==> config.mk <==
export PLATFORM = ihp-sg13g2
export DESIGN_NAME = bit_serial_tx
export DESIGN_NICKNAME = d
export VERILOG_FILES = /design/src/rtl/bit_serial_tx.sv
export SDC_FILE = /design/constraint.sdc
export NUM_CORES = 1
export LEC_CHECK = 0
export ABC_AREA = 1
export ABC_CLOCK_PERIOD_IN_PS = 2100
export BUFFER_PORTS_ARGS = -buffer_cell sg13g2_buf_4
export CORE_UTILIZATION = 30
export DETAILED_ROUTE_END_ITERATION = 16
export RECOVER_POWER = 100
export SLEW_MARGIN = 30
export SYNTH_ARGS = -nofsm -noshare
export SYNTH_HDL_FRONTEND = slang
export SYNTH_SLANG_ARGS = --single-unit
==> constraint.sdc <==
create_clock -name clk_200M -period 2.1 [get_ports clk_200M]
set_input_delay 0.42 -clock clk_200M [delete_from_list [all_inputs] [get_ports clk_200M]]
set_output_delay 0.42 -clock clk_200M [all_outputs]
set_load 0.1 [all_outputs]
==> src/rtl/bit_serial_tx.sv <==
// bit_serial_tx: MSB-first NRZ serializer with a latched, clamped bit period.
// Define IDLE_TOGGLE_EN to make the idle line toggle every bit cell instead of holding 1.
module bit_serial_tx #(
    parameter int DATA_W   = 8,
    parameter int PERIOD_W = 16
) (
    input  logic                clk_200M,
    input  logic                rst_n,
    input  logic [PERIOD_W-1:0] bit_period,
    input  logic [DATA_W-1:0]   tx_data,
    input  logic                tx_valid,
    output logic                tx_ready,
    output logic                signal,
    output logic                bit_strobe,
    output logic                busy
);
    localparam int IDX_W = DATA_W > 1 ? $clog2(DATA_W) : 1;
    typedef enum logic {IDLE, SHIFT} state_t;
    state_t              state;
    logic [IDX_W-1:0]    idx;
    logic [PERIOD_W-1:0] cnt, p;
    logic [DATA_W-1:0]   shreg;
    logic                boundary, last, accept;
    assign boundary = cnt == p - PERIOD_W'(1);
    assign last     = state == SHIFT && idx == IDX_W'(DATA_W - 1);
    assign tx_ready = boundary && (state == IDLE || last);
    assign accept   = tx_valid && tx_ready;
    // shreg keeps the bit currently on the line in its MSB
    always_ff @(posedge clk_200M)
        if (!rst_n) begin
            state      <= IDLE;
            idx        <= '0;
            cnt        <= '0;
            p          <= PERIOD_W'(2);
            shreg      <= '0;
            signal     <= 1'b1;
            bit_strobe <= 1'b0;
            busy       <= 1'b0;
        end else begin
            cnt        <= boundary ? '0 : cnt + PERIOD_W'(1);
            bit_strobe <= boundary;
            if (boundary) begin
                p <= bit_period < PERIOD_W'(2) ? PERIOD_W'(2) : bit_period;
                if (accept) begin
                    shreg  <= tx_data;
                    signal <= tx_data[DATA_W-1];
                    idx    <= '0;
                    state  <= SHIFT;
                    busy   <= 1'b1;
                end else if (state == SHIFT && !last) begin
                    shreg  <= shreg << 1;
                    signal <= shreg[DATA_W-2];
                    idx    <= idx + IDX_W'(1);
                end else if (state == SHIFT) begin
                    state  <= IDLE;
                    busy   <= 1'b0;
                    signal <= 1'b1;
                end else begin
`ifdef IDLE_TOGGLE_EN
                    signal <= ~signal;
`else
                    signal <= 1'b1;
`endif
                end
            end
        end
endmodule

# == Yosys cells after proc, flatten, opt, wreduce, memory -nomap -nowiden ==
# Cells that the tools add are included.
# totals
reg_bits,46
inputBits,27
word_cells,41
# classes
add_sub_neg,3
n_lt_le_gt_ge,1
eq_ne,3
muxes,12
bitwise,2
reduce_logical,12
# op_table
cell,count
$add 16x1->16 const B,1
$eq 16x16->1,1
$lt 16x2->1 const B,1
$mux 16,1
$sub 16x1->16 const B,1
$mux 7,2
$mux 1,7
$mux 3,2
$logic_and 1x1->1,4
$reduce_and 2->1,2
$reduce_bool 2->1,2
$add 3x1->3 const B,1
$eq 3x3->1 const B,1
$reduce_and 3->1,1
$ne 2x2->1 const B,1
$not 1->1,2
$reduce_or 2->1,1
$logic_not 1->1,1
$logic_or 1x1->1,1

# == Depth between registers and ports, before layout ==
# Gate-level depths: netlist of run 1.
# logic_depth
ltp_word,7
depth_mapped,21
depth_no_buf,21

# == Worst setup path before layout of run 1 ==
# Ideal clock, no wire load.
# synth_path
kind,register -> register
from,reg p[0]
to,reg shreg[1]
arrival_time_ns,2.253
t_required_ns,1.982
setup_slack_ns,-0.272
path_stages_with_launch,17
period_less_slack_ns,2.372
cell_sequence,dfrbpq_1 nor2_2 nand4_1 nor3_2 nand3_1 nor3_2 nand3_1 nor2_2 nand2_1 nand2_2 nand2b_2 inv_1 nor2_1 nor3_2 nand3_1 nor2b_1 nor2b_2
# synth_between
elab_chain_cells,6
word_cells_on_any_way,7
classes_between,add/sub: 1; eq/ne: 1; mux: 1; reduce/logical: 4
# synth_rtl
item,line_no,rtl
"start, declared",21,"logic [PERIOD_W-1:0] cnt, p;"
"start signal, assigned",43,p <= bit_period < PERIOD_W'(2) ? PERIOD_W'(2) : bit_period;
$sub 16x1->16 *,24,assign boundary = cnt == p - PERIOD_W'(1);
$eq 16x16->1 *,24,
$logic_and 1x1->1 *,26,assign tx_ready = boundary && (state == IDLE || last);
via tx_ready,12,"output logic tx_ready,"
$logic_and 1x1->1 *,27,assign accept = tx_valid && tx_ready;
$reduce_bool 2->1 (no source line),--,
$reduce_and 2->1 (no source line),--,
"end signal, assigned",45,shreg <= tx_data;
"end signal, assigned",51,shreg <= shreg << 1;
"end, declared",22,logic [DATA_W-1:0] shreg;
# The timed path passes the listed nets; every way through them passes the cells marked *.
# A chain may end at the register's enable or synchronous reset.

# == Worst setup path in the final report of run 1 ==
# layout_path
from,reg p[0]
to,out tx_ready
# layout_between
elab_chain_cells,3
# layout_rtl
item,line_no
$sub 16x1->16,24
$eq 16x16->1,24
$logic_and 1x1->1,26
"end, declared",12
# No other way between the ends.

==> results of run 1 <==
==> worst max path at each step <==
stage / endpoint / cells past startpoint
final: tx_ready / 13
after global routing: tx_ready / 13
after CTS: tx_ready / 13
after detailed placement: shreg[4] / 17
after global placement: shreg[4] / 19
after floorplan: shreg[1] / 15
==> kinds of logic after synthesis <==
logic type	Yosys count	synth area share, %
and+or+nand+nor	195	34.0
buffers and inverters	56	7.60
DFF	46	47.2
AOI/OAI and AO/OA	38	7.37
xor gates and xnor gates	12	3.65
other	1	0.152
==> worst max-delay path: stages (launching register included) <==
cell and delay (ns):
dfrbpq_2 0.19, nor2_2 0.07, nand4_1 0.13, nor3_2 0.12, nand3_1 0.19, nor3_2 0.12, nand3_1 0.18, nor2_2 0.11
nand2_1 0.06, nand2b_2 0.12, inv_2 0.03, nor2_2 0.03, nor3_2 0.15, buf_8 0.15
==> cells in the final DEF, fill, tap and decap left out, types with 4 or more instances in the layout <==
cell type and n:
inv_1 45, nor2b_1 9, dfrbpq_1 44, buf_1 43
nand4_1 5, nand2_2 5, buf_4 39, nor2b_2 9
buf_8 7, nor3_1 16, tiehi 46, inv_2 4
nand2_1 80, a21oi_1 12, nor2_2 7, o21ai_1 22
nand3_1 24, nor2_1 30, xnor2_1 10
==> area by class of cell <==
| type | count | area share, % |
|---|---|---|
| repair buffers | 79 | 15.3 |
| inverters | 48 | 4.53 |
| multi-input cells | 245 | 35.5 |
| flip-flops and latches | 46 | 36.4 |
| tie cells | 46 | 5.38 |
| clock inverters | 2 | 0.176 |
| clock buffers | 14 | 2.69 |
==> per-layer routing <==
| layer | global-route usage (%) | part of all wire (%) | up-vias |
|---|---|---|---|
| Metal1 | - | - | 1355 |
| Metal5 | 0 | 0 | - |
| Metal2 | 13.0 | 62 | 951 |
| Metal4 | 0 | 1.1 | 0 |
| Metal3 | 6.66 | 37 | 27 |
==> per-stage QoR <==
step	cells	worst slack (ns)	setup TNS [ns]	hold slack, ns
6_report	480	-0.213	-0.465	0.290
4_1_cts	472	-0.238	-0.650	0.295
3_5_place_dp	454	-0.0306	-0.0665	0.282
2_1_floorplan	393	-0.261	-2.61	0.257
3_3_place_gp	454	0.0227	0	0.280
5_1_grt	480	-0.441	-9.73	0.313
==> registers in the layout (all words and copies together) (netlist names) <==
signal      count
cnt            16
bit_strobe      1
p              16
shreg           7
signal          1
idx             3
state           1
busy            1
==> what timing repair did <==
| action | in CTS | in global routing |
|---|---|---|
| setup buffers | 2 | 9 |
| pin swaps | 0 | 6 |
| setup endpoints to repair | 6 | 47 |
| hold endpoints to repair | 0 | 0 |
| resized for setup | 2 | 26 |
==> where the power goes <==
group          internal, µW  switching, µW
registers              1330           42.6
clock network           187            210
logic                   417            468
total                  1930            720
==> flow_summary.ini, run 1 <==
[route]
via_count = 2333
wl_per_cell_um = 18.0
drt_wl_total_mm = 8.65
ant_nets = 0
drcViolationCount = 0
metal2_length_mm = 5.36
via_per_inst = 4.86
metal4_wirelength_um = 91
drtIter0Drc = 66
drt_pass1_iterations = 4
dr_wl_metal3_mm = 3.20

[cts]
cts_buffer_depth = 2
cts-htree-levels = 3
cts_hold_buf = 0
clkTransAtPathRegs_ns = 0.05
root_buffer = buf_4
cts_sinks = 46
cts_buffers = 9
cts_tree = done
clock_latency_ns = 0.23

[power]
p_leak_uw = 0.614
power_density_nw_per_um2 = 428
vdd_ir_drop_max_v = 0.00770
total_power_uw = 2650

[yosys]
synthTopCellsByArea = dfrbpq_1 47%, nand2_1 13%, inv_1 5.2%
yosys.area.top_type_share_pct = 47.2
ys_warn_count = 1
synth_cell_types = 27
avgSynthCellArea_um2 = 13.7
ys_seq_elements = 46
synth_area_um2 = 4780
yosysSeqAreaShare_pct = 47.2
yosysMostFrequentCell = nand2_1
syn_inst = 348
synth_area_leader_cell = dfrbpq_1
synth_ff_type = dfrbpq_1
synthTopCellsByCount = 84 x nand2_1, 46 x dfrbpq_1, 46 x inv_1, 34 x nor2_1, 24 x nand3_1

[timing]
fin_skew_ns = 0.0113
slew_violations = 0
max_slew_margin_pct = 83.3
finalWorstSetupSlack_ns = -0.213
worst_pin_slew_ns = 0.418
hold_viol = 0
max_freq_mhz = 432
min_period_over_period_pct = 110
setup_violations = 7
drv_fanout = 0
timing.final.crit_period_ns = 2.31
rsz0062_at_grt = true

[worst_setup_path]
startpoint = p[0]
r2r_start = p[0]
cp.required_ns = 1.68
arrival_ns = 1.89
critPathLaunchType = flop
r2r-end = shreg[4]
end_kind = output pin
worstSetupPathType = reg -> out
rr_worst_depth = 19
critical_path_peak_fanout = 4
reg2reg_slack_ns = -0.07

[layout]
syn_to_final_growth_pct = 29.9
multi_input_area_um2 = 2200
drive_above_1_share_pct = 17.7
seq_area_um2 = 2260
fill_cells = 1034
n_antenna_cell = 0
final_util_pct = 39.5
nets = 502
final_area_um2 = 6200

[global_routing]
grt_pass1_wl_mm = 14.4
grt_max_degree = 9
grt_pass1_vias = 2420
grtUsageTotal_pct = 4.73
antenna_found_initial = 0
grt.overflow.total = 0

[run_status]
violations = setup timing
outcome = finished, violations left

[place]
port_buffers = 30
dp_hpwl_mm = 7.00
placed_cell_area_um2 = 5810
routabilityCongestion = 0.455

[min_path]
hold_depth = 1
hold_start = cnt[0]
hold_path.class = reg -> reg
whs_endpoint = cnt[0]

[floorplan]
io_pins = 31
die_area_um2 = 26000
num_tap_cells = 0
die_y_um = 161
rows = 33
die_x_um = 161
initial_core_util_pct = 30.4
core_area_um2 = 15700

[job]
cap_violations = 0
No activity file was read; power rests on OpenSTA's default activity.
==> inputs of run 2 (changes only) <==
--- a/config.mk
+++ b/config.mk
@@ -13,3 +13,2 @@
 export RECOVER_POWER = 100
-export SLEW_MARGIN = 30
 export SYNTH_ARGS = -nofsm -noshare
==> constraint.sdc (replaced) <==
create_clock -name clk_200M -period 2.1 [get_ports clk_200M]
set_input_delay 0.105 -clock clk_200M [delete_from_list [all_inputs] [get_ports clk_200M]]
set_output_delay 0.105 -clock clk_200M [all_outputs]
set_load 0.1 [all_outputs]
==> run 2 against run 1 <==
Net effect:
- highest routed layer unchanged
- worst setup slack improved by 0.22 ns
- core utilization rose by 0.94 points
- wire length fell by 0.30%
- combinational power rose by 6.6%
- maximum frequency rose by 10%
- the run now ends clean
- register-to-register slack improved by 0.10 ns
- largest power group unchanged
==> flow_summary.ini, run 2 (synthesis gave the netlist of run 1 again) <==
[run_status]
outcome = finished, final reports clean

[global_routing]
grt_max_degree = 9
grt_pass1_vias = 2290
grt.overflow.total = 0
grtUsageTotal_pct = 4.59
antenna_found_initial = 0
grt_pass1_wl_mm = 13.7

[floorplan]
die_y_um = 161
rows = 33
die_area_um2 = 26000
initial_core_util_pct = 30.4
io_pins = 31
core_area_um2 = 15700
num_tap_cells = 0
die_x_um = 161

[route]
wl_per_cell_um = 18.2
ant_nets = 0
via_per_inst = 5.03
via_count = 2380
drtIter0Drc = 108
drcViolationCount = 0
drt_wl_total_mm = 8.63
drt_pass1_iterations = 4

[layout]
n_antenna_cell = 0
fill_cells = 1004
drive_above_1_share_pct = 23.9
syn_to_final_growth_pct = 32.9
top_regs = cnt x16, p x16, shreg x7
nets = 495
final_area_um2 = 6350
final_util_pct = 40.5
final_common_cell = nand2_1
final_cell_mix = 68 x nand2_1, 47 x inv_1, 46 x tiehi

[cts]
cts_sinks = 46
clkTransAtPathRegs_ns = 0.05
cts_tree = done
cts_buffer_depth = 2
cts_buffers = 9
clock_latency_ns = 0.24
root_buffer = buf_4
cts-htree-levels = 3

[timing]
setup_violations = 0
hold_viol = 0
rsz0062_at_grt = true
worst_pin_slew_ns = 0.420
max_slew_margin_pct = 83.3
max_freq_mhz = 477
fin_skew_ns = 0.0104
hold_ws_ns = 0.0240
slew_violations = 0
min_period_over_period_pct = 99.8
drv_fanout = 0
timing.final.crit_period_ns = 2.10

[worst_setup_path]
critPathLaunchType = flop
arrival_ns = 1.99
critical_path_peak_fanout = 8
cp.required_ns = 2.00
end_kind = output pin
worstSetupPathType = reg -> out

[power]
sw_frac_of_total_pct = 27.0
p_leak_uw = 0.613
power_density_nw_per_um2 = 426
power_frac_seq_pct = 50.6
p_switching_uw = 730
vdd_ir_drop_max_v = 0.00547
p_clk_share_pct = 14.6
p_int_uw = 1980
pwr-share-comb_pct = 34.8

[min_path]
hold_path.class = in -> reg

[place]
placed_cell_area_um2 = 5660
port_buffers = 30
dp_hpwl_mm = 6.67
routabilityCongestion = 0.455

[job]
cap_violations = 0
[run 2: cell types whose count changed in the layout (fill, tap and decap cells not counted), moves of 4 or more]
cell     previous run  this run
buf_8               7        11
nand2_1            80        68
a21oi_1            12         5
a21oi_2             3        10
nand2_2             5        17
buf_1              43        29
[run 2: power by group through the flow]
stage | combinational [µW] | sequential (µW) | clock (µW)
after CTS | 743 | 1370 | 408
after detailed placement | 685 | 1390 | 0
after global placement | 679 | 1390 | 0
final | 943 | 1370 | 396
after global routing | 1040 | 1380 | 446
after floorplan | 476 | 1400 | 0
[run 2: area by class of cell]
type	count	area, µm²	area share [%]
clock inverters	2	10.9	0.171
multi-input cells	245	2310	36.4
flip-flops and latches	46	2260	35.6
clock buffers	14	167	2.63
tie cells	46	334	5.26
repair buffers	72	1000	15.7
inverters	48	270	4.26
[run 2: worst max-delay path, stage by stage (launching register included)]
cell and delay, ns:
dfrbpq_2 0.19, nor2_2 0.08, nand4_1 0.14, nor3_2 0.12, nand3_1 0.13, buf_4 0.11
nor3_2 0.09, nand3_1 0.17, nand2_1 0.08, nand3_1 0.09, nand2_2 0.05, nand3_1 0.13
nor3_2 0.16, buf_8 0.12, buf_16 0.09
[run 2: worst paths after layout]
| kind | start | endpoint | slack (ns) | cells past startpoint |
|---|---|---|---|---|
| max reg2reg | p[0] | shreg[4] | 0.03 | 17 |
| min | bit_period[8] | p[8] | 0.02 | 3 |
| min reg2reg | cnt[0] | cnt[0] | 0.30 | 1 |
| max | p[0] | tx_ready | 0.005 | 14 |
[run 2: stage by stage]
stage                     std cells  TNS (ns)  worst slack (ns)  total power (µW)
after floorplan                 393     -2.39            -0.261              1880
after global placement          438         0            0.0275              2060
after global routing            473     -4.09            -0.197              2860
final                           473         0           0.00485              2710
after detailed placement        438    -0.117           -0.0194              2070
after CTS                       459         0           0.00503              2520
[run 2: layer usage]
metal   vias up  wire length (µm)  part of all wire, %  track usage, %
Metal2      994              4990                   58            12.6
Metal3       47              3310                   38            6.42
Metal4        0               326                  3.8           0.122
Metal1     1339                 -                    -               -
Metal5        -                 0                    0               0
[run 2: timing repair]
item	4_1_cts	5_1_grt
pin swaps	5	9
hold endpoints to repair	0	0
gates resized for setup	3	60
setup buffers	5	14
setup endpoints to repair	18	47
hold buffers	0	0
==> inputs of run 3 (changes only) <==
==> constraint.sdc (replaced) <==
create_clock -name clk_200M -period 2.1 [get_ports clk_200M]
set_input_delay 0.21 -clock clk_200M [delete_from_list [all_inputs] [get_ports clk_200M]]
set_output_delay 0.21 -clock clk_200M [all_outputs]
set_load 0.1 [all_outputs]
==> run 3 against run 2 <==
Net effect:
- the run now ends with setup timing unresolved
- clock power is 1% lower
- sequential power barely moved
- final cell count rose by 1.7%
- hold slack better by 0.11 ns
- critical path depth unchanged
- via count rose by 2.6%
- flip-flop and latch count unchanged
- clock skew decreased by 0.0018 ns
- register-to-register slack got worse by 0.14 ns
- first-iteration DRC count grew 18%
- power is 1.1% lower
- sequential share of layout area shrank 0.13 points
- critical path type unchanged
- largest power group unchanged
- highest routed layer unchanged
==> flow_summary.ini, run 3 (synthesis gave the netlist of run 1 again) <==
[run_status]
outcome = finished, violations left
violations = setup timing

[route]
drtIter0Drc = 127
via_count = 2442
drt_wl_total_mm = 9.17
via_per_inst = 5.08
drcViolationCount = 0
ant_nets = 0
drt_pass1_iterations = 4
wl_per_cell_um = 19.1

[worst_setup_path]
cp_common_cell = nand3_1
cp.required_ns = 1.89
critPathLaunchType = flop
r2r-end = shreg[3]
crit_path_cell_trace = nor2_2, nand4_1, nor3_2, nand3_1, buf_4, nor3_2, nand3_1, buf_1, nand2_1, nand3_1, nand2_2, nand3_1, nor3_2, buf_8
startpoint = p[1]
r2r_start = p[1]
arrival_ns = 2.05
worstSetupPathType = reg -> out
slowest_stage = dfrbpq_2
reg2reg_slack_ns = -0.11
crit_end = tx_ready
slowest_delay_ns = 0.19
rr_worst_depth = 18
critical_path_peak_fanout = 4
end_kind = output pin

[timing]
timing.final.crit_period_ns = 2.26
finalWorstSetupSlack_ns = -0.157
max_slew_margin_pct = 83.3
fin_skew_ns = 0.00861
rsz0062_at_grt = true
drv_fanout = 0
hold_viol = 0
worst_pin_slew_ns = 0.419
slew_violations = 0
hold_ws_ns = 0.137
max_freq_mhz = 443
setup_violations = 27
min_period_over_period_pct = 107

[layout]
final_util_pct = 40.7
syn_to_final_growth_pct = 33.5
drive_above_1_share_pct = 25.2
nets = 503
n_antenna_cell = 0
top_regs = cnt x16, p x16, shreg x7
final_common_cell = nand2_1
final_cell_mix = 71 x nand2_1, 46 x tiehi, 44 x inv_1

[place]
port_buffers = 30
routabilityCongestion = 0.450
dp_hpwl_mm = 6.77

[cts]
cts_hold_buf = 0
cts_tree = done
cts_sinks = 46
cts_buffer_depth = 2
root_buffer = buf_4
clkTransAtPathRegs_ns = 0.04
cts_buffers = 9
clock_latency_ns = 0.24
cts-htree-levels = 3

[floorplan]
core_area_um2 = 15700
io_pins = 31
rows = 33
die_x_um = 161
die_y_um = 161
die_area_um2 = 26000
num_tap_cells = 0
initial_core_util_pct = 30.4

[global_routing]
antenna_found_initial = 0
grt_max_degree = 9
grt_pass1_vias = 2368
grt_pass1_wl_mm = 14.0
grtUsageTotal_pct = 4.72
grt.overflow.total = 0

[power]
vdd_ir_drop_max_v = 0.00462
p_leak_uw = 0.607
power_density_nw_per_um2 = 420

[min_path]
hold_path.class = in -> reg
hold_start = rst_n

[job]
cap_violations = 0
==> run 3: how the worst min path moves through the flow <==
| stage | end | slack (ns) | cells after the start |
|---|---|---|---|
| after global routing | idx[2] | 0.11 | 3 |
| after floorplan | cnt[0] | 0.26 | 1 |
| after global placement | cnt[0] | 0.28 | 1 |
| after detailed placement | cnt[0] | 0.29 | 1 |
| after CTS | idx[1] | 0.12 | 3 |
| final | idx[2] | 0.14 | 3 |
==> run 3: timing repair <==
item	in CTS	in global routing
endpoints found under the setup margin	34	47
setup buffers	18	13
gates resized for setup	12	55
pin swaps	8	6
==> run 3: through the flow <==
stage	cell area (µm²)	power, µW	instances	setup TNS [ns]	worst slack (ns)
detailed placement	5650	2090	435	-0.106	-0.0159
finish	6380	2680	481	-1.63	-0.157
global placement	5650	2080	435	0	0.0427
floorplan	5110	1880	393	-2.42	-0.261
global route	6380	2830	481	-10.26	-0.351
CTS	6010	2550	469	-0.133	-0.0757
==> run 3: critical path: cells and delay by family, from the launching register on <==
family                 cells  cell delay [ns]
and+or+nand+nor           11             1.26
buffers and inverters      3             0.37
DFF                        1             0.19
==> run 3: per-layer routing <==
layer	global-route usage [%]	up-vias	routed length, µm
Metal1	-	1353	-
Metal2	12.7	1031	5420
Metal3	6.82	58	3430
Metal4	0	0	316
Metal5	0	-	0
==> run 3: layout make-up <==
| type | count | area [µm²] |
|---|---|---|
| multi-input cells | 245 | 2340 |
| repair buffers | 80 | 989 |
| tie cells | 46 | 334 |
| inverters | 48 | 276 |
| clock buffers | 14 | 167 |
| clock inverters | 2 | 10.9 |
| flip-flops and latches | 46 | 2260 |
| fillers | 1007 | 9310 |
==> run 3: power breakdown <==
part	total, µW	internal (µW)	switching (µW)
combinational	912	419	493
sequential	1370	1330	45.4
clock	392	187	205
